==> src/rtl/riscv_pipe_pkg.sv <==
// riscv_pipe_pkg: shared types and constants for the 5-stage pipeline control
// logic.
//   XLEN, REG_W   : PC/target width and register-address width
//   ctrl_state_t  : hazard controller FSM state (RUN, MEM_WAIT, REDIRECT)
//   ctrl_out_t    : bundle of the pipeline-register control outputs
//   load_use()    : load-use hazard detector
package riscv_pipe_pkg;

    localparam int XLEN  = 64;
    localparam int REG_W = 5;

    typedef enum logic [1:0] {
        RUN      = 2'd0,
        MEM_WAIT = 2'd1,
        REDIRECT = 2'd2
    } ctrl_state_t;

    typedef struct packed {
        logic            pc_we;
        logic            ifid_we;
        logic            idex_we;
        logic            exmem_we;
        logic            ifid_flush;
        logic            idex_flush;
        logic            pc_redirect;
        logic [XLEN-1:0] redirect_pc;
    } ctrl_out_t;

    // A load in EX whose destination is read by the instruction in ID.
    // x0 is never a real destination, so it never stalls.
    function automatic logic load_use(
        input logic             ex_valid,
        input logic             ex_mem_read,
        input logic [REG_W-1:0] ex_rd,
        input logic             id_valid,
        input logic             id_use_rs1,
        input logic [REG_W-1:0] id_rs1,
        input logic             id_use_rs2,
        input logic [REG_W-1:0] id_rs2
    );
        return ex_valid && ex_mem_read && (ex_rd != '0) && id_valid &&
               ((id_use_rs1 && (id_rs1 == ex_rd)) ||
                (id_use_rs2 && (id_rs2 == ex_rd)));
    endfunction

endpackage

==> src/rtl/hazard_ctrl_if.sv <==
// hazard_ctrl_if: hazard-status inputs and pipeline-register controls
// exchanged between the datapath and the hazard controller.
//   master : datapath side (drives hazard status, receives controls)
//   slave  : hazard controller side
interface hazard_ctrl_if;
    import riscv_pipe_pkg::*;

    logic             id_valid;
    logic [REG_W-1:0] id_rs1;
    logic [REG_W-1:0] id_rs2;
    logic             id_use_rs1;
    logic             id_use_rs2;
    logic             ex_valid;
    logic             ex_mem_read;
    logic [REG_W-1:0] ex_rd;
    logic             ex_redirect;
    logic [XLEN-1:0]  ex_target;
    logic             mem_busy;

    logic             pc_we;
    logic             ifid_we;
    logic             idex_we;
    logic             exmem_we;
    logic             ifid_flush;
    logic             idex_flush;
    logic             pc_redirect;
    logic [XLEN-1:0]  redirect_pc;
    logic [1:0]       ctrl_state;

    modport master (
        output id_valid, id_rs1, id_rs2, id_use_rs1, id_use_rs2,
               ex_valid, ex_mem_read, ex_rd, ex_redirect, ex_target, mem_busy,
        input  pc_we, ifid_we, idex_we, exmem_we, ifid_flush, idex_flush,
               pc_redirect, redirect_pc, ctrl_state
    );

    modport slave (
        input  id_valid, id_rs1, id_rs2, id_use_rs1, id_use_rs2,
               ex_valid, ex_mem_read, ex_rd, ex_redirect, ex_target, mem_busy,
        output pc_we, ifid_we, idex_we, exmem_we, ifid_flush, idex_flush,
               pc_redirect, redirect_pc, ctrl_state
    );

endinterface

==> src/rtl/hazard_ctrl_perf_cnt.sv <==
// hazard_perf_cnt: saturating performance counters for the hazard controller.
//   clk, reset    : core clock, asynchronous active-high reset
//   pc_we         : PC load enable; a cycle with it low is a stall cycle
//   ifid_flush    : IF/ID squash; each cycle with it high is a flush event
//   stall_cycles  : saturating count of stall cycles
//   flush_events  : saturating count of flush cycles
// Counters are held at 0 while reset is asserted, so the reset-time
// flush indication is not counted.
module hazard_perf_cnt (
    input  logic        clk,
    input  logic        reset,
    input  logic        pc_we,
    input  logic        ifid_flush,
    output logic [31:0] stall_cycles,
    output logic [31:0] flush_events
);

    always_ff @(posedge clk or posedge reset) begin
        if (reset) begin
            stall_cycles <= '0;
            flush_events <= '0;
        end else begin
            if (!pc_we && (stall_cycles != '1))
                stall_cycles <= stall_cycles + 32'd1;
            if (ifid_flush && (flush_events != '1))
                flush_events <= flush_events + 32'd1;
        end
    end

endmodule

==> src/rtl/hazard_ctrl.sv <==
// hazard_ctrl: pipeline sequencing controller for the 5-stage RV64 core.
// Decides each cycle whether PC, IF/ID, ID/EX and EX/MEM load, hold or are
// squashed, for load-use hazards, EX-resolved redirects and data-memory waits.
// A redirect seen while memory is busy is latched and replayed afterwards.
//   clk, reset : core clock, asynchronous active-high reset
//   bus        : hazard_ctrl_if.slave (hazard status in, controls out)
//   stall_cycles, flush_events : perf counters, only with HAZARD_PERF_EN
// Optional feature macro: HAZARD_PERF_EN.
// All outputs are Mealy: combinational from state, pending redirect and inputs.
module hazard_ctrl
    import riscv_pipe_pkg::*;
(
    input  logic         clk,
    input  logic         reset,
    hazard_ctrl_if.slave bus
`ifdef HAZARD_PERF_EN
    ,
    output logic [31:0]  stall_cycles,
    output logic [31:0]  flush_events
`endif
);

    ctrl_state_t     state, state_nxt;
    logic            pending;
    logic [XLEN-1:0] pend_pc;
    logic            lu;
    ctrl_out_t       run_o;
    ctrl_out_t       o;

    assign lu = load_use(bus.ex_valid, bus.ex_mem_read, bus.ex_rd, bus.id_valid,
                         bus.id_use_rs1, bus.id_rs1, bus.id_use_rs2, bus.id_rs2);

    // State register
    always_ff @(posedge clk or posedge reset) begin
        if (reset) state <= RUN;
        else       state <= state_nxt;
    end

    // Deferred redirect: captured when memory stalls a redirecting EX
    // instruction, consumed by the REDIRECT state.
    always_ff @(posedge clk or posedge reset) begin
        if (reset) begin
            pending <= 1'b0;
            pend_pc <= '0;
        end else if ((state == RUN) && bus.mem_busy && bus.ex_redirect) begin
            pending <= 1'b1;
            pend_pc <= bus.ex_target;
        end else if (state == REDIRECT) begin
            pending <= 1'b0;
        end
    end

    // Next-state logic
    always_comb begin
        state_nxt = state;
        case (state)
            RUN:      state_nxt = bus.mem_busy ? MEM_WAIT : RUN;
            MEM_WAIT: begin
                if (!bus.mem_busy)
                    state_nxt = pending ? REDIRECT : RUN;
            end
            REDIRECT: state_nxt = RUN;
            default:  state_nxt = RUN;
        endcase
    end

    // Normal-run evaluation; also used on the MEM_WAIT exit cycle when no
    // redirect is pending, so a load-use still present there is honoured.
    always_comb begin
        run_o = '0;
        if (bus.mem_busy) begin
            run_o = '0;
        end else if (bus.ex_redirect) begin
            // The redirect squashes the ID instruction, so any stall is moot.
            run_o.pc_we       = 1'b1;
            run_o.ifid_we     = 1'b1;
            run_o.idex_we     = 1'b1;
            run_o.exmem_we    = 1'b1;
            run_o.ifid_flush  = 1'b1;
            run_o.idex_flush  = 1'b1;
            run_o.pc_redirect = 1'b1;
            run_o.redirect_pc = bus.ex_target;
        end else if (lu) begin
            // Hold PC and IF/ID, push a bubble into ID/EX.
            run_o.idex_we     = 1'b1;
            run_o.exmem_we    = 1'b1;
            run_o.idex_flush  = 1'b1;
        end else begin
            run_o.pc_we       = 1'b1;
            run_o.ifid_we     = 1'b1;
            run_o.idex_we     = 1'b1;
            run_o.exmem_we    = 1'b1;
        end
    end

    // Output logic
    always_comb begin
        o = '0;
        if (reset) begin
            o.ifid_flush = 1'b1;
            o.idex_flush = 1'b1;
        end else begin
            case (state)
                RUN:      o = run_o;
                MEM_WAIT: begin
                    // Frozen while busy; the exit cycle toward REDIRECT
                    // also keeps everything held.
                    if (!bus.mem_busy && !pending)
                        o = run_o;
                end
                REDIRECT: begin
                    o.pc_we       = 1'b1;
                    o.idex_we     = 1'b1;
                    o.exmem_we    = 1'b1;
                    o.ifid_flush  = 1'b1;
                    o.idex_flush  = 1'b1;
                    o.pc_redirect = 1'b1;
                    o.redirect_pc = pend_pc;
                end
                default:  o = '0;
            endcase
        end
    end

    assign bus.pc_we       = o.pc_we;
    assign bus.ifid_we     = o.ifid_we;
    assign bus.idex_we     = o.idex_we;
    assign bus.exmem_we    = o.exmem_we;
    assign bus.ifid_flush  = o.ifid_flush;
    assign bus.idex_flush  = o.idex_flush;
    assign bus.pc_redirect = o.pc_redirect;
    assign bus.redirect_pc = o.redirect_pc;
    assign bus.ctrl_state  = state;

`ifdef HAZARD_PERF_EN
    hazard_perf_cnt u_perf (
        .clk          (clk),
        .reset        (reset),
        .pc_we        (o.pc_we),
        .ifid_flush   (o.ifid_flush),
        .stall_cycles (stall_cycles),
        .flush_events (flush_events)
    );
`endif

endmodule

==> src/flat_wrapper.sv <==
// flat-port wrapper written by rule: the top's interface ports become plain ports
module hazard_ctrl_flat import riscv_pipe_pkg::*;
  (clk, reset, bus_id_valid, bus_id_rs1, bus_id_rs2, bus_id_use_rs1, bus_id_use_rs2, bus_ex_valid, bus_ex_mem_read, bus_ex_rd, bus_ex_redirect, bus_ex_target, bus_mem_busy, bus_pc_we, bus_ifid_we, bus_idex_we, bus_exmem_we, bus_ifid_flush, bus_idex_flush, bus_pc_redirect, bus_redirect_pc, bus_ctrl_state);
  hazard_ctrl_if bus_i ();
  input  logic clk;
  input  logic reset;
  input wire logic [$bits(bus_i.id_valid)-1:0] bus_id_valid;
  input wire logic [$bits(bus_i.id_rs1)-1:0] bus_id_rs1;
  input wire logic [$bits(bus_i.id_rs2)-1:0] bus_id_rs2;
  input wire logic [$bits(bus_i.id_use_rs1)-1:0] bus_id_use_rs1;
  input wire logic [$bits(bus_i.id_use_rs2)-1:0] bus_id_use_rs2;
  input wire logic [$bits(bus_i.ex_valid)-1:0] bus_ex_valid;
  input wire logic [$bits(bus_i.ex_mem_read)-1:0] bus_ex_mem_read;
  input wire logic [$bits(bus_i.ex_rd)-1:0] bus_ex_rd;
  input wire logic [$bits(bus_i.ex_redirect)-1:0] bus_ex_redirect;
  input wire logic [$bits(bus_i.ex_target)-1:0] bus_ex_target;
  input wire logic [$bits(bus_i.mem_busy)-1:0] bus_mem_busy;
  output wire logic [$bits(bus_i.pc_we)-1:0] bus_pc_we;
  output wire logic [$bits(bus_i.ifid_we)-1:0] bus_ifid_we;
  output wire logic [$bits(bus_i.idex_we)-1:0] bus_idex_we;
  output wire logic [$bits(bus_i.exmem_we)-1:0] bus_exmem_we;
  output wire logic [$bits(bus_i.ifid_flush)-1:0] bus_ifid_flush;
  output wire logic [$bits(bus_i.idex_flush)-1:0] bus_idex_flush;
  output wire logic [$bits(bus_i.pc_redirect)-1:0] bus_pc_redirect;
  output wire logic [$bits(bus_i.redirect_pc)-1:0] bus_redirect_pc;
  output wire logic [$bits(bus_i.ctrl_state)-1:0] bus_ctrl_state;
  assign bus_i.id_valid = bus_id_valid;
  assign bus_i.id_rs1 = bus_id_rs1;
  assign bus_i.id_rs2 = bus_id_rs2;
  assign bus_i.id_use_rs1 = bus_id_use_rs1;
  assign bus_i.id_use_rs2 = bus_id_use_rs2;
  assign bus_i.ex_valid = bus_ex_valid;
  assign bus_i.ex_mem_read = bus_ex_mem_read;
  assign bus_i.ex_rd = bus_ex_rd;
  assign bus_i.ex_redirect = bus_ex_redirect;
  assign bus_i.ex_target = bus_ex_target;
  assign bus_i.mem_busy = bus_mem_busy;
  assign bus_pc_we = bus_i.pc_we;
  assign bus_ifid_we = bus_i.ifid_we;
  assign bus_idex_we = bus_i.idex_we;
  assign bus_exmem_we = bus_i.exmem_we;
  assign bus_ifid_flush = bus_i.ifid_flush;
  assign bus_idex_flush = bus_i.idex_flush;
  assign bus_pc_redirect = bus_i.pc_redirect;
  assign bus_redirect_pc = bus_i.redirect_pc;
  assign bus_ctrl_state = bus_i.ctrl_state;
  hazard_ctrl u_core (.clk(clk), .reset(reset), .bus(bus_i));
endmodule
==> config.mk <==
export PLATFORM = asap7
export DESIGN_NAME = hazard_ctrl_flat
export DESIGN_NICKNAME = d
export VERILOG_FILES = /design/src/rtl/riscv_pipe_pkg.sv /design/src/rtl/hazard_ctrl_if.sv /design/src/rtl/hazard_ctrl_perf_cnt.sv /design/src/rtl/hazard_ctrl.sv /design/src/flat_wrapper.sv
export SDC_FILE = /design/constraint.sdc
export NUM_CORES = 1
export LEC_CHECK = 0
export BUFFER_PORTS_ARGS = -buffer_cell BUFx2_ASAP7_75t_R
export CORE_ASPECT_RATIO = 1.1
export CORE_MARGIN = 2.5
export CORE_UTILIZATION = 31
export CORNER = TC
export DETAILED_ROUTE_END_ITERATION = 10
export PLACE_DENSITY = 0.51
export SETUP_SLACK_MARGIN = 2.0
export SYNTH_ARGS = -nofsm -noshare
export SYNTH_HDL_FRONTEND = slang
export SYNTH_SLANG_ARGS = --single-unit
==> constraint.sdc <==
# times in ps, capacitances in fF
create_clock -name clk -period 450 [get_ports clk]
set_input_delay 45 -clock clk [delete_from_list [all_inputs] [get_ports clk]]
set_output_delay 45 -clock clk [all_outputs]
set_load 2 [all_outputs]
Yosys cells after proc, flatten, opt, wreduce, memory -nomap -nowiden --
Index checks and enable logic that the tools add are counted.
Storage, ports and cells: bits in registers 67, latch bits 0, memory bits (writable) 0, ROM bits 0, input bits 88, output and inout bits 73, logic and storage cells 43, memories 0
Cells by class: $add $sub $neg 0, multipliers 0, div/mod/pow operators 0, $lt $le $gt $ge 0, equality and inequality tests 5, shift operators 0, mux-type cells 20, bitwise operators 0, reductions and logical operators 15
Operator list (number):
- one-hot mux 69 bit (3 select lines) | 1
- 2-to-1 mux 71 bit | 2
- 2-to-1 mux 65 bit | 2
- equality test 5 bit | 2
- logical AND 1 bit | 9
- 2-to-1 mux 2 bit | 4
- 2-to-1 mux 4 bit | 2
- 2-to-1 mux 1 bit | 6
- nonzero test 5 bit | 1
- one-hot mux 2 bit (2 select lines) | 1
- one-hot mux 1 bit (3 select lines) | 1
- equality test 2 x 1 -> 1 bit (second input constant) | 1
- equality test 2 bit (second input constant) | 1
- zero test 1 bit | 2
- zero test 2 bit | 1
- != test 2 bit (second input constant) | 1
- one-hot mux 1 bit (2 select lines) | 1
- nonzero test 2 bit | 1
- logical OR 1 bit | 1

Logic depth before layout (Yosys ltp) --
Gate-level depths: netlist (run 1).
depth after elaboration 10, depth in mapped cells 6, depth with buffers taken out 4

Worst setup path before layout (run 1) --
No wires, ideal clock.
kind input to output, start point in reset, end point out bus_idex_flush, data arrival time 296.3 ps, data required time 405.0 ps, slack 108.7 ps, cell stages on the path 5, path buffers 1, cells stage by stage INVx2 OA211x2 BUFx3 AO21x2 AO21x1
Between the ends: cells in the longest elaborated chain, start to end 1
Ends and longest elaborated chain:
- start: declaration | line flat_wrapper.sv:6 | input logic reset;
- 2-to-1 mux 2 bit | line hazard_ctrl.sv:99 | if (reset) begin
- end: declaration | line flat_wrapper.sv:23 | output wire logic [$bits(bus_i.idex_flush)-1:0] bus_idex_flush;
No other way between the ends.

Worst setup path in the final report (run 1) --
start point reg u_core.state[1], in the netlist u_core.bus.ctrl_state[1], end point out bus_redirect_pc[28]
Between the ends: cells in the longest elaborated chain, start to end 3, elaborated cells on any way between the ends 5, classes of those cells eq/ne (2); mux (2); reduce/logical (1)
Ends and longest elaborated chain:
- start: declaration | line hazard_ctrl.sv:23 | ctrl_state_t state, state_nxt;
- start signal: assignment | line hazard_ctrl.sv:36 | else state <= state_nxt;
- equality test 2 bit, or another cell as far along | line hazard_ctrl.sv:103 | case (state)
- one-hot mux 69 bit (3 select lines) (*) | line hazard_ctrl.sv:103
- 2-to-1 mux 65 bit (*) | line hazard_ctrl.sv:99
- end: declaration | line flat_wrapper.sv:25 | output wire logic [$bits(bus_i.redirect_pc)-1:0] bus_redirect_pc;
Every way passes the cells marked *; elsewhere a longest branch is shown, timed or not.

==> results by group, run 1 <==
Run status
  • Run status: completed

Synthesis
  • Cell taking the most area after synthesis: DFFASRHQNx1
  • Async SR Flop Fraction: 100%
  • Ys flop type: DFFASRHQNx1
  • Seq/Total Area, Yosys: between 40% and 50%
  • Post-synthesis cell count: slightly above 400
  • Seq cells post-synth: 67
  • Synth warn: 1
  • Synth cell count leaders: DFFASRHQNx1, INVx1, NAND2x1, OA21x2, AO32x1
  • Synthesized area per cell: between 0.1 and 0.15 sq um
  • Mapped cell area: around 57 sq um
  • Top cell type's share of synthesized area: 44.9%
  • Unique masters post-synth: 24
  • Synth area leaders: DFFASRHQNx1, AO32x1, OA21x2, NAND2x1, INVx1

Cells and area
  • Share of cells above drive strength 1: between 40% and 50%
  • Fin area: between 70 and 80 sq um
  • Post-route non-filler standard cell count: between 700 and 800
  • Final core occ: a little over two fifths
  • Ant diodes: 0
  • Nets: ~760
  • Synthesis-to-layout area growth: 35.4%

CTS
  • Cts hold-fix bufs: 12
  • Number of buffers created by CTS: 9
  • Clock sink total: 67
  • Clock tree buffer depth: 2
  • CTS tree: built
  • Clock Latency Late Sink: between 60 and 70 ps
  • Clock tree root buffer cell: BUFx4
  • Post-cts resize count: 0
  • H-Tree Depth: 3
  • Reg clk slew, reported paths: about 23 ps
  • Post-CTS Setup Bufs: 0

Floorplanning
  • Die area: ~340 sq um
  • Chip height: ~19 um
  • DIE WIDTH: between 15 and 20 um
  • # IOs: roughly 160
  • Core outline area: ~180 sq um
  • # rows: a little over 50
  • Initial Util: 32.1%

STA
  • Layout Skew: 4.15 ps
  • Setup TNS: 0 ps
  • Slew headroom: around a third
  • RSZ-0062 raised after global routing: false
  • Min cycle time layout: approximately 390 ps
  • Fin. Hold Viols: 0
  • Slew @ Worst Pin: roughly 210 ps
  • Final slew viol count: 0
  • Max Fclk: ~2500 MHz
  • Final Cycle Share: around 88%
  • Setup-failing EPs final: 0

Placed design
  • Placement Cell Area: 70.7 sq um
  • Hpwl dp: between 1 and 1.5 mm
  • Cell count after placement: between 700 and 800
  • IO buf count: between 150 and 200
  • Placer Congestion: roughly 0.54

Worst setup path
  • Data required, critical path: 405 ps
  • CP Class: register to output pin
  • Worst Setup Start Kind: register
  • Worst EP arrival: 349 ps
  • Crit Path Max Fanout: between 60 and 70
  • Worst-path cell chain: INVx3 -> AND3x1 -> BUFx3 -> AO32x1 -> BUFx2
  • WP buf/inv: 3
  • Crit path max-delay family: buffers and inverters
  • Crit path max-delay cell type: DFFASRHQNx1
  • Crit path largest cell delay: 77 ps
  • Setup crit end kind: output pin

GRT
  • Largest net degree at the start of global routing: between 60 and 70
  • M3 usage: 9.73%
  • Vias in the first global route: ~4.4k
  • All-Layer GR Usage: under 10%
  • Gr ovfl total: 0
  • GRT busiest layer: M2
  • Global-route wire length before repair: between 2 and 2.5 mm
  • GRT M2 Usage: a little under an eighth
  • GR Layer Usage M4: approximately 4.6%

Route
  • Remaining antenna violation count after routing: 0
  • Initial DRC count: 160
  • # DRC: 0
  • Vias per cell: 6.34
  • Post-Route WL: around 1.7 mm
  • Routed via count: 4,916
  • Routed len/inst: between 2 and 2.5 um
  • DRT Pass-1 Iters: 3

Power and ir drop
  • Lkg Pwr: between 0.05 and 0.06 uW
  • Worst VDD drop: ~0.0019 V
  • Pwr/cell area: around 8000 mW/mm^2

Job
  • Max Cap Viol: 0

Worst hold path
  • Hold Path Class: primary input to register
## flip-flops by register name, summed over array words and instances (netlist names)
| register | cells |
|---|---|
| u_core.pending | 1 |
| u_core.bus.ctrl_state | 2 |
| u_core.pend_pc | 64 |
## cell type report
| class | instances | area [sq um] |
|---|---|---|
| Clock inverter | 5 | 0.408 |
| Clock buffer | 11 | 1.33 |
| Sequential cell | 67 | 25.4 |
| Tie cell | 67 | 2.93 |
| Inverter | 70 | 3.13 |
| Tap cell | 102 | 2.97 |
| Timing Repair Buffer | 223 | 16.4 |
| Multi-Input combinational cell | 230 | 23.9 |
| Fill cell | 925 | 99.7 |
## final timing paths
| check | startpoint | end | slack (ps) | depth (start not counted) |
|---|---|---|---|---|
| setup reg to reg | u_core.bus.ctrl_state[0] | u_core.pend_pc[35] | 132 | 5 |
| setup / recovery | u_core.bus.ctrl_state[1] | bus_redirect_pc[28] | 56 | 5 |
| min in group asynchronous | reset | u_core.bus.ctrl_state[0] | 16 | 4 |
| max in group asynchronous | reset | u_core.pend_pc[32] | 309 | 5 |
| hold / removal | bus_ex_target[43] | u_core.pend_pc[43] | 5 | 2 |
| hold reg to reg | u_core.pend_pc[52] | u_core.pend_pc[52] | 70 | 2 |
## metal layers
layer | wire length, um | share of wire [%]
M2 | 614 | 37
M3 | 703 | 42
M4 | 235 | 14
M5 | 115 | 6.9
M6 | 0 | 0
M7 | 0 | 0
## stage by stage
stage / setup WS (ps) / hold WS (ps) / power (uW)
after floorplan: 109 / 50.8 / 431
after global placement: 115 / 50.4 / 470
after detailed placement: 111 / 50.4 / 472
after CTS: 60.8 / 0.127 / 602
after global routing: 42.6 / 0.0655 / 628
final: 56.0 / 5.14 / 604
## cells by family (layout without fill, tap and decap cells)
group / after synthesis / count (layout) / synth area share [%]
compound gates: 138 / 138 / 26.6
xor+xnor: 10 / 10 / 2.84
buf+inv: 107 / 309 / 12.7
flops: 67 / 67 / 44.9
other cells: 1 / 67 / 0.0774
simple gates: 82 / 82 / 12.9
## placed cells by master, fill, tap and decap left out
master | Yosys | layout
AND2x2 | 4 | 4
AND3x1 | 3 | 3
AND4x1 | 3 | 3
AO21x1 | 4 | 4
AO21x2 | 1 | 1
AO32x1 | 65 | 65
AOI22x1 | 1 | 1
BUFx10 | 0 | 2
BUFx2 | 22 | 216
BUFx3 | 8 | 6
BUFx4 | 0 | 9
BUFx6f | 1 | 1
DFFASRHQNx1 | 67 | 67
INVx1 | 67 | 67
INVx2 | 1 | 1
INVx3 | 2 | 4
INVx4 | 0 | 3
NAND2x1 | 66 | 66
OA211x2 | 1 | 1
OA21x2 | 66 | 66
OR2x2 | 2 | 2
OR3x1 | 2 | 2
OR4x2 | 1 | 1
OR5x1 | 1 | 1
TIEHIx1 | 1 | 67
XNOR2x2 | 10 | 10
## power by group
part | total (uW) | internal (uW) | switching (uW)
Clock | 128 | 59.3 | 68.7
Sequential | 268 | 232 | 36.1
Combinational | 208 | 115 | 92.1
(Power assumes the default switching activity.)
==> inputs of run 2 (changes only) <==
--- a/config.mk
+++ b/config.mk
@@ -5,7 +5,7 @@
 export SDC_FILE = /design/constraint.sdc
 export NUM_CORES = 1
 export LEC_CHECK = 0
-export BUFFER_PORTS_ARGS = -buffer_cell BUFx2_ASAP7_75t_R
+export BUFFER_PORTS_ARGS = -buffer_cell BUFx3_ASAP7_75t_R
 export CORE_ASPECT_RATIO = 1.1
 export CORE_MARGIN = 2.5
 export CORE_UTILIZATION = 31
==> run 2 against run 1 <==
  * Sequential power hardly changed
  * Wire length is 1.3% lower
  * Final area is 3.2% higher
  * Register-to-register slack worse by 17 ps
  * Global-route usage is 0.068 points lower
  * Largest power group unchanged
==> results by group, run 2 (synthesis gave the netlist of run 1 again) <==
Run status
  • Run status: completed (unchanged)

Job
  • Max Cap Viol: 0 (unchanged)

Cells and area
  • Nets: 754 (was 756)
  • Max reg flops: 64 (unchanged)
  • Commonest non-fill, non-tap cells in the layout: BUFx3, INVx1, DFFASRHQNx1, TIEHIx1 (was BUFx2, INVx1, DFFASRHQNx1, TIEHIx1)
  • Top reg by flops: u_core.pend_pc (unchanged)
  • Ant diodes: 0 (unchanged)
  • Synthesis-to-layout area growth: 39.8% (was 35.4%)
  • Share of cells above drive strength 1: 48.4% (was 48.6%)
  • Final core occ: 44.8% (was 43.4%)
  • Fill cells: 914 (was 925)
  • Most common cell after layout, fill and taps aside: BUFx3 (was BUFx2)
  • Post-route non-filler standard cell count: 773 (was 775)

STA
  • Setup ws final: 70.0 ps (was 56.0 ps)
  • RSZ-0062 raised after global routing: false (unchanged)
  • Slew headroom: 48.1% (was 33.2%)
  • Slew @ Worst Pin: 166 ps (was 214 ps)
  • Setup TNS: 0 ps (unchanged)
  • Final Cycle Share: 84.4% (was 87.6%)
  • Layout Skew: 3.46 ps (was 4.15 ps)
  • Final slew viol count: 0 (unchanged)
  • Max Fclk: 2630 MHz (was 2540 MHz)
  • Min cycle time layout: 380 ps (was 394 ps)
  • Fin. Hold Viols: 0 (unchanged)
  • Setup-failing EPs final: 0 (unchanged)

Worst hold path
  • Hold Path Class: primary input to register (unchanged)

Placed design
  • Hpwl dp: 1.22 mm (was 1.19 mm)
  • IO buf count: 160 (unchanged)
  • Place WS: 130 ps (was 111 ps)
  • Placer Congestion: 0.546 (was 0.544)
  • Cell count after placement: 705 (was 703)

Floorplanning
  • Initial Util: 32.1% (unchanged)
  • Die area: 342 sq um (unchanged)
  • Core outline area: 176 sq um (unchanged)
  • # rows: 51 (unchanged)
  • Chip height: 19.2 um (unchanged)
  • # IOs: 161 (unchanged)
  • DIE WIDTH: 17.9 um (unchanged)

CTS
  • Clock tree buffer depth: 2 (unchanged)
  • Clock sink total: 67 (unchanged)
  • Reg clk slew, reported paths: 21 ps (was 23 ps)
  • Number of buffers created by CTS: 9 (unchanged)
  • H-Tree Depth: 3 (unchanged)
  • Clock Latency Late Sink: 62 ps (was 63 ps)
  • Post-cts resize count: 0 (unchanged)
  • Clock tree root buffer cell: BUFx4 (unchanged)
  • CTS tree: built (unchanged)

Route
  • Post-Route WL: 1.65 mm (was 1.67 mm)
  • Routed via count: 4,867 (was 4,916)
  • Remaining antenna violation count after routing: 0 (unchanged)
  • # DRC: 0 (unchanged)
  • DRT Pass-1 Iters: 3 (unchanged)
  • Routed len/inst: 2.13 um (was 2.15 um)
  • Vias per cell: 6.30 (was 6.34)
  • Initial DRC count: 147 (was 160)

GRT
  • All-Layer GR Usage: 5.64% (was 5.71%)
  • Global-route wire length before repair: 2.44 mm (was 2.48 mm)
  • Gr ovfl total: 0 (unchanged)
  • Vias in the first global route: 4,344 (was 4,383)
  • Largest net degree at the start of global routing: 68 (was 69)

Worst setup path
  • Setup crit end kind: output pin (unchanged)
  • Worst EP arrival: 335 ps (was 349 ps)
  • Worst Setup Start Kind: register (unchanged)
  • Crit Path Max Fanout: 44 (was 65)
  • CP Class: register to output pin (unchanged)
  • Data required, critical path: 405 ps (about the same)

Power and ir drop
  • Lkg Pwr: 0.0640 uW (was 0.0563 uW)
  • Worst VDD drop: 0.00236 V (was 0.00187 V)
  • Pwr/cell area: 7910 mW/mm^2 (was 7890 mW/mm^2)
[run 2: cell count changes in the layout (fill, tap and decap cells not counted), sizes merged]
| cell | delta |
|---|---|
| BUF | +1 |
| INV | -3 |
[run 2: metrics by stage]
stage               total power [uW]  cell area, sq um  hold WS [ps]
floorplan                        431              59.4          50.8
global placement                 482              73.2          69.0
detailed placement               484              73.2          69.1
CTS                              625              76.5        0.0797
global route                     649              79.0        0.0273
finish                           625              79.0          3.52
[run 2: worst paths after layout]
path / from / end / slack [ps] / cells past startpoint
max: u_core.bus.ctrl_state[0] / bus_redirect_pc[49] / 70 / 5
min: bus_ex_target[7] / u_core.pend_pc[7] / 4 / 2
max reg2reg: u_core.bus.ctrl_state[0] / u_core.pend_pc[40] / 115 / 5
min reg2reg: u_core.pend_pc[22] / u_core.pend_pc[22] / 70 / 2
max in group asynchronous: reset / u_core.pend_pc[43] / 387 / 3
min in group asynchronous: reset / u_core.bus.ctrl_state[1] / 14 / 3
[run 2: timing repair]
| item | CTS | global route |
|---|---|---|
| endpoints found under the setup margin | 0 | 0 |
| hold buffers | 18 | 34 |
| setup buffers | 0 | 0 |
| endpoints found under the hold margin | 18 | 34 |
[run 2: metal layers]
metal / up-vias / part of all wire (%) / track usage [%] / routed length (um)
M4: 94 / 13 / 3.98 / 218
M6: 0 / 0 / 0 / 0
M7: - / 0 / 0 / 0
M1: 1851 / - / - / -
M2: 2623 / 37 / 11.4 / 608
M3: 297 / 42 / 9.52 / 687
M5: 2 / 8.0 / 3.21 / 132
[run 2: critical path, cell delays in order (launching register included)]
cell and delay, ps:
DFFASRHQNx1 81, OR2x2 32, AND4x1 36, BUFx3 56, AO32x1 36, BUFx3 21
[run 2: report_power, final]
part | leakage [uW] | switching (uW) | internal, uW | total, uW
Clock | 0.00248 | 63.3 | 75.0 | 138
Combinational | 0.0488 | 92.5 | 125 | 218
Sequential | 0.0127 | 36.2 | 232 | 268
Total | 0.0640 | 192 | 433 | 625
[run 2: final cells by class]
class / instances / area (sq um) / area share, %
sequential: 67 / 25.4 / 32.2
multi-input combinational: 230 / 23.9 / 30.3
timing repair buffer: 221 / 18.7 / 23.7
inverter: 70 / 3.13 / 3.97
tap: 102 / 2.97 / 3.77
tie: 67 / 2.93 / 3.71
clock buffer: 14 / 1.78 / 2.25
clock inverter: 2 / 0.160 / 0.203
==> inputs of run 3 (changes only) <==
==> constraint.sdc (replaced) <==
# times in ps, capacitances in fF
create_clock -name clk -period 400 [get_ports clk]
set_input_delay 40 -clock clk [delete_from_list [all_inputs] [get_ports clk]]
set_output_delay 40 -clock clk [all_outputs]
set_load 2 [all_outputs]
==> run 3 against run 2 <==
  * First-iteration DRC count grew 2.0%
  * Worst hold slack better by 10 ps
  * Worst setup slack lost 49 ps
  * Sequential share of layout area down 0.29 points
  * Sequential cell count did not move
  * Global-route usage grew 0.19 points
  * Final area up 0.90%
  * Clock-buffer cell count fell by 1
  * Sequential power grew 12%
==> results by group, run 3 (synthesis gave the netlist of run 1 again) <==
Run status
  • Run status: completed (unchanged)

Worst setup path
  • Worst EP arrival: 339 ps (was 335 ps)
  • R2R depth: 5 (unchanged)
  • Worst-path cell chain: OR2x2 -> AND4x2 -> BUFx6f -> AO32x1 -> BUFx3 (was OR2x2 -> AND4x1 -> BUFx3 -> AO32x1 -> BUFx3)
  • Crit Reg-Reg Startpoint: u_core.bus.ctrl_state[1] (was u_core.bus.ctrl_state[0])
  • R2r setup slk: 107 ps (was 115 ps)
  • Crit path largest cell delay: 82 ps (was 81 ps)
  • CP Class: register to output pin (unchanged)
  • Worst Setup Start Kind: register (unchanged)
  • Data required, critical path: 360 ps (was 405 ps)
  • Crit Path Max Fanout: 31 (was 44)
  • Setup crit end kind: output pin (unchanged)
  • RR Endpoint: u_core.pend_pc[16] (was u_core.pend_pc[40])
  • Crit path max-delay cell type: DFFASRHQNx1 (unchanged)
  • Crit path max-delay family: simple AND/OR/NAND/NOR gates (was flip-flops)
  • WP buf/inv: 2 (unchanged)

CTS
  • Clock tree root buffer cell: BUFx4 (unchanged)
  • Clock Latency Late Sink: 62 ps (about the same)
  • CTS tree: built (unchanged)
  • Number of buffers created by CTS: 9 (unchanged)
  • Clock sink total: 67 (unchanged)
  • Clock tree buffer depth: 2 (unchanged)
  • H-Tree Depth: 3 (unchanged)
  • Reg clk slew, reported paths: 21 ps (about the same)

Power and ir drop
  • Switch Pwr: 214 uW (was 192 uW)
  • Switching Share: 30.8% (was 30.7%)
  • Pwr/cell area: 8720 mW/mm^2 (was 7910 mW/mm^2)
  • Worst VDD drop: 0.00208 V (was 0.00236 V)
  • Sequential Power Share: 43.3% (was 43.0%)
  • Comb power frac: 35.9% (was 34.9%)
  • Lkg Pwr: 0.0646 uW (was 0.0640 uW)
  • Internal power: 481 uW (was 433 uW)
  • Clock network power share: 20.8% (was 22.1%)

Cells and area
  • Ant diodes: 0 (unchanged)
  • Max reg flops: 64 (unchanged)
  • Commonest non-fill, non-tap cells in the layout: BUFx3, INVx1, DFFASRHQNx1, TIEHIx1 (unchanged)
  • Post-route non-filler standard cell count: 783 (was 773)
  • Nets: 766 (was 754)
  • Top reg by flops: u_core.pend_pc (unchanged)
  • Share of cells above drive strength 1: 49.3% (was 48.4%)
  • Fin area: 79.7 sq um (was 79.0 sq um)
  • Most common cell after layout, fill and taps aside: BUFx3 (unchanged)
  • Synthesis-to-layout area growth: 41.0% (was 39.8%)

Worst hold path
  • Hold_sp: bus_mem_busy (was bus_ex_target[7])
  • Worst Hold End: u_core.bus.ctrl_state[1] (was u_core.pend_pc[7])
  • Cell depth of the worst min-delay path: 4 (was 2)
  • Hold Path Class: primary input to register (unchanged)

Floorplanning
  • Die area: 342 sq um (unchanged)
  • Chip height: 19.2 um (unchanged)
  • Initial Util: 32.1% (unchanged)
  • Core outline area: 176 sq um (unchanged)
  • DIE WIDTH: 17.9 um (unchanged)
  • # rows: 51 (unchanged)
  • # IOs: 161 (unchanged)

STA
  • Min cycle time layout: between 300 and 400 ps
  • Setup TNS: 0 ps (unchanged)
  • Max Fclk: 2640 MHz
  • RSZ-0062 raised after global routing: false (unchanged)
  • Final slew viol count: 0 (unchanged)
  • Slew headroom: 36.8% (was 48.1%)
  • Layout Skew: 3.74 ps (was 3.46 ps)
  • Fin. Hold Viols: 0 (unchanged)
  • Setup ws final: 21.2 ps (was 70.0 ps)
  • Slew @ Worst Pin: 202 ps (was 166 ps)
  • Setup-failing EPs final: 0 (unchanged)
  • Final Cycle Share: a little over nine tenths

Route
  • Initial DRC count: 150 (was 147)
  • Vias per cell: 6.32 (was 6.30)
  • Remaining antenna violation count after routing: 0 (unchanged)
  • Routed len/inst: 2.15 um (was 2.13 um)
  • DRT Pass-1 Iters: 4 (was 3)
  • Routed via count: 4,949 (was 4,867)
  • Post-Route WL: 1.68 mm (was 1.65 mm)
  • # DRC: 0 (unchanged)

GRT
  • All-Layer GR Usage: 5.83% (was 5.64%)
  • Largest net degree at the start of global routing: 82 (was 68)
  • Global-route wire length before repair: 2.56 mm (was 2.44 mm)
  • Gr ovfl total: 0 (unchanged)
  • Vias in the first global route: 4,587 (was 4,344)

Placed design
  • Placer Congestion: 0.553 (was 0.546)
  • Place WS: 74.9 ps (was 130 ps)
  • Placement Cell Area: 73.2 sq um (about the same)
  • Hpwl dp: 1.23 mm (was 1.22 mm)
  • IO buf count: 160 (unchanged)
  • Cell count after placement: 704 (was 705)

Job
  • Max Cap Viol: 0 (unchanged)
-- run 3: what timing repair did --
item / 4_1_cts / 5_1_grt
hold endpoints to repair: 66 / 0
setup buffers: 0 / 0
gates resized for setup: 0 / 1
hold buffers: 65 / 0
setup endpoints to repair: 0 / 52
-- run 3: cell type report --
type / count / area [sq um]
Fill cell: 960 / 96.5
Clock inverter: 1 / 0.0729
Tap cell: 102 / 2.97
Inverter: 70 / 3.13
Sequential cell: 67 / 25.4
Tie cell: 67 / 2.93
Timing Repair Buffer: 233 / 19.6
Multi-Input combinational cell: 230 / 23.9
Clock buffer: 13 / 1.65
-- run 3: stage by stage --
stage / util, % / hold WS [ps] / power, uW
5_1_grt: 45.2 / 9.15 / 724
4_1_cts: 45.2 / 11.9 / 701
6_report: 45.2 / 13.7 / 695
3_5_place_dp: 41.5 / 64.3 / 545
3_3_place_gp: 41.5 / 64.2 / 544
2_1_floorplan: - / 45.8 / 485
-- run 3: worst max-delay path by stage --
stage,from,endpoint,slack (ps),cells after the start
floorplan,reset,bus_idex_flush,69,5
global placement,u_core.bus.ctrl_state[0],bus_redirect_pc[5],79,5
detailed placement,u_core.bus.ctrl_state[0],bus_redirect_pc[5],75,5
CTS,u_core.bus.ctrl_state[0],bus_redirect_pc[5],3,5
global route,u_core.bus.ctrl_state[0],bus_redirect_pc[5],7,5
finish,u_core.bus.ctrl_state[0],bus_redirect_pc[5],21,5
-- run 3: per-layer routing --
layer / vias up / global-route usage, % / wire [um] / share of wire (%)
M6: 0 / 0 / 0 / 0
M1: 1873 / - / - / -
M4: 99 / 4.01 / 205 / 12
M2: 2673 / 11.7 / 630 / 37
M3: 304 / 10.3 / 713 / 42
M5: 0 / 2.90 / 135 / 8.0
M7: - / 0 / 0 / 0
-- run 3: power by group through the flow --
stage / logic, uW / clock network [uW] / registers [uW]
floorplan: 183 / 0 / 302
global placement: 238 / 0 / 306
detailed placement: 238 / 0 / 307
CTS: 251 / 148 / 302
global route: 265 / 154 / 305
finish: 249 / 145 / 301
-- run 3: worst reg2reg max path: cells and delay by family, from the launching register on --
family | cells | stage delay [ps]
flops | 1 | 76
simple gates | 2 | 93
compound gates | 1 | 26
buf+inv | 2 | 81
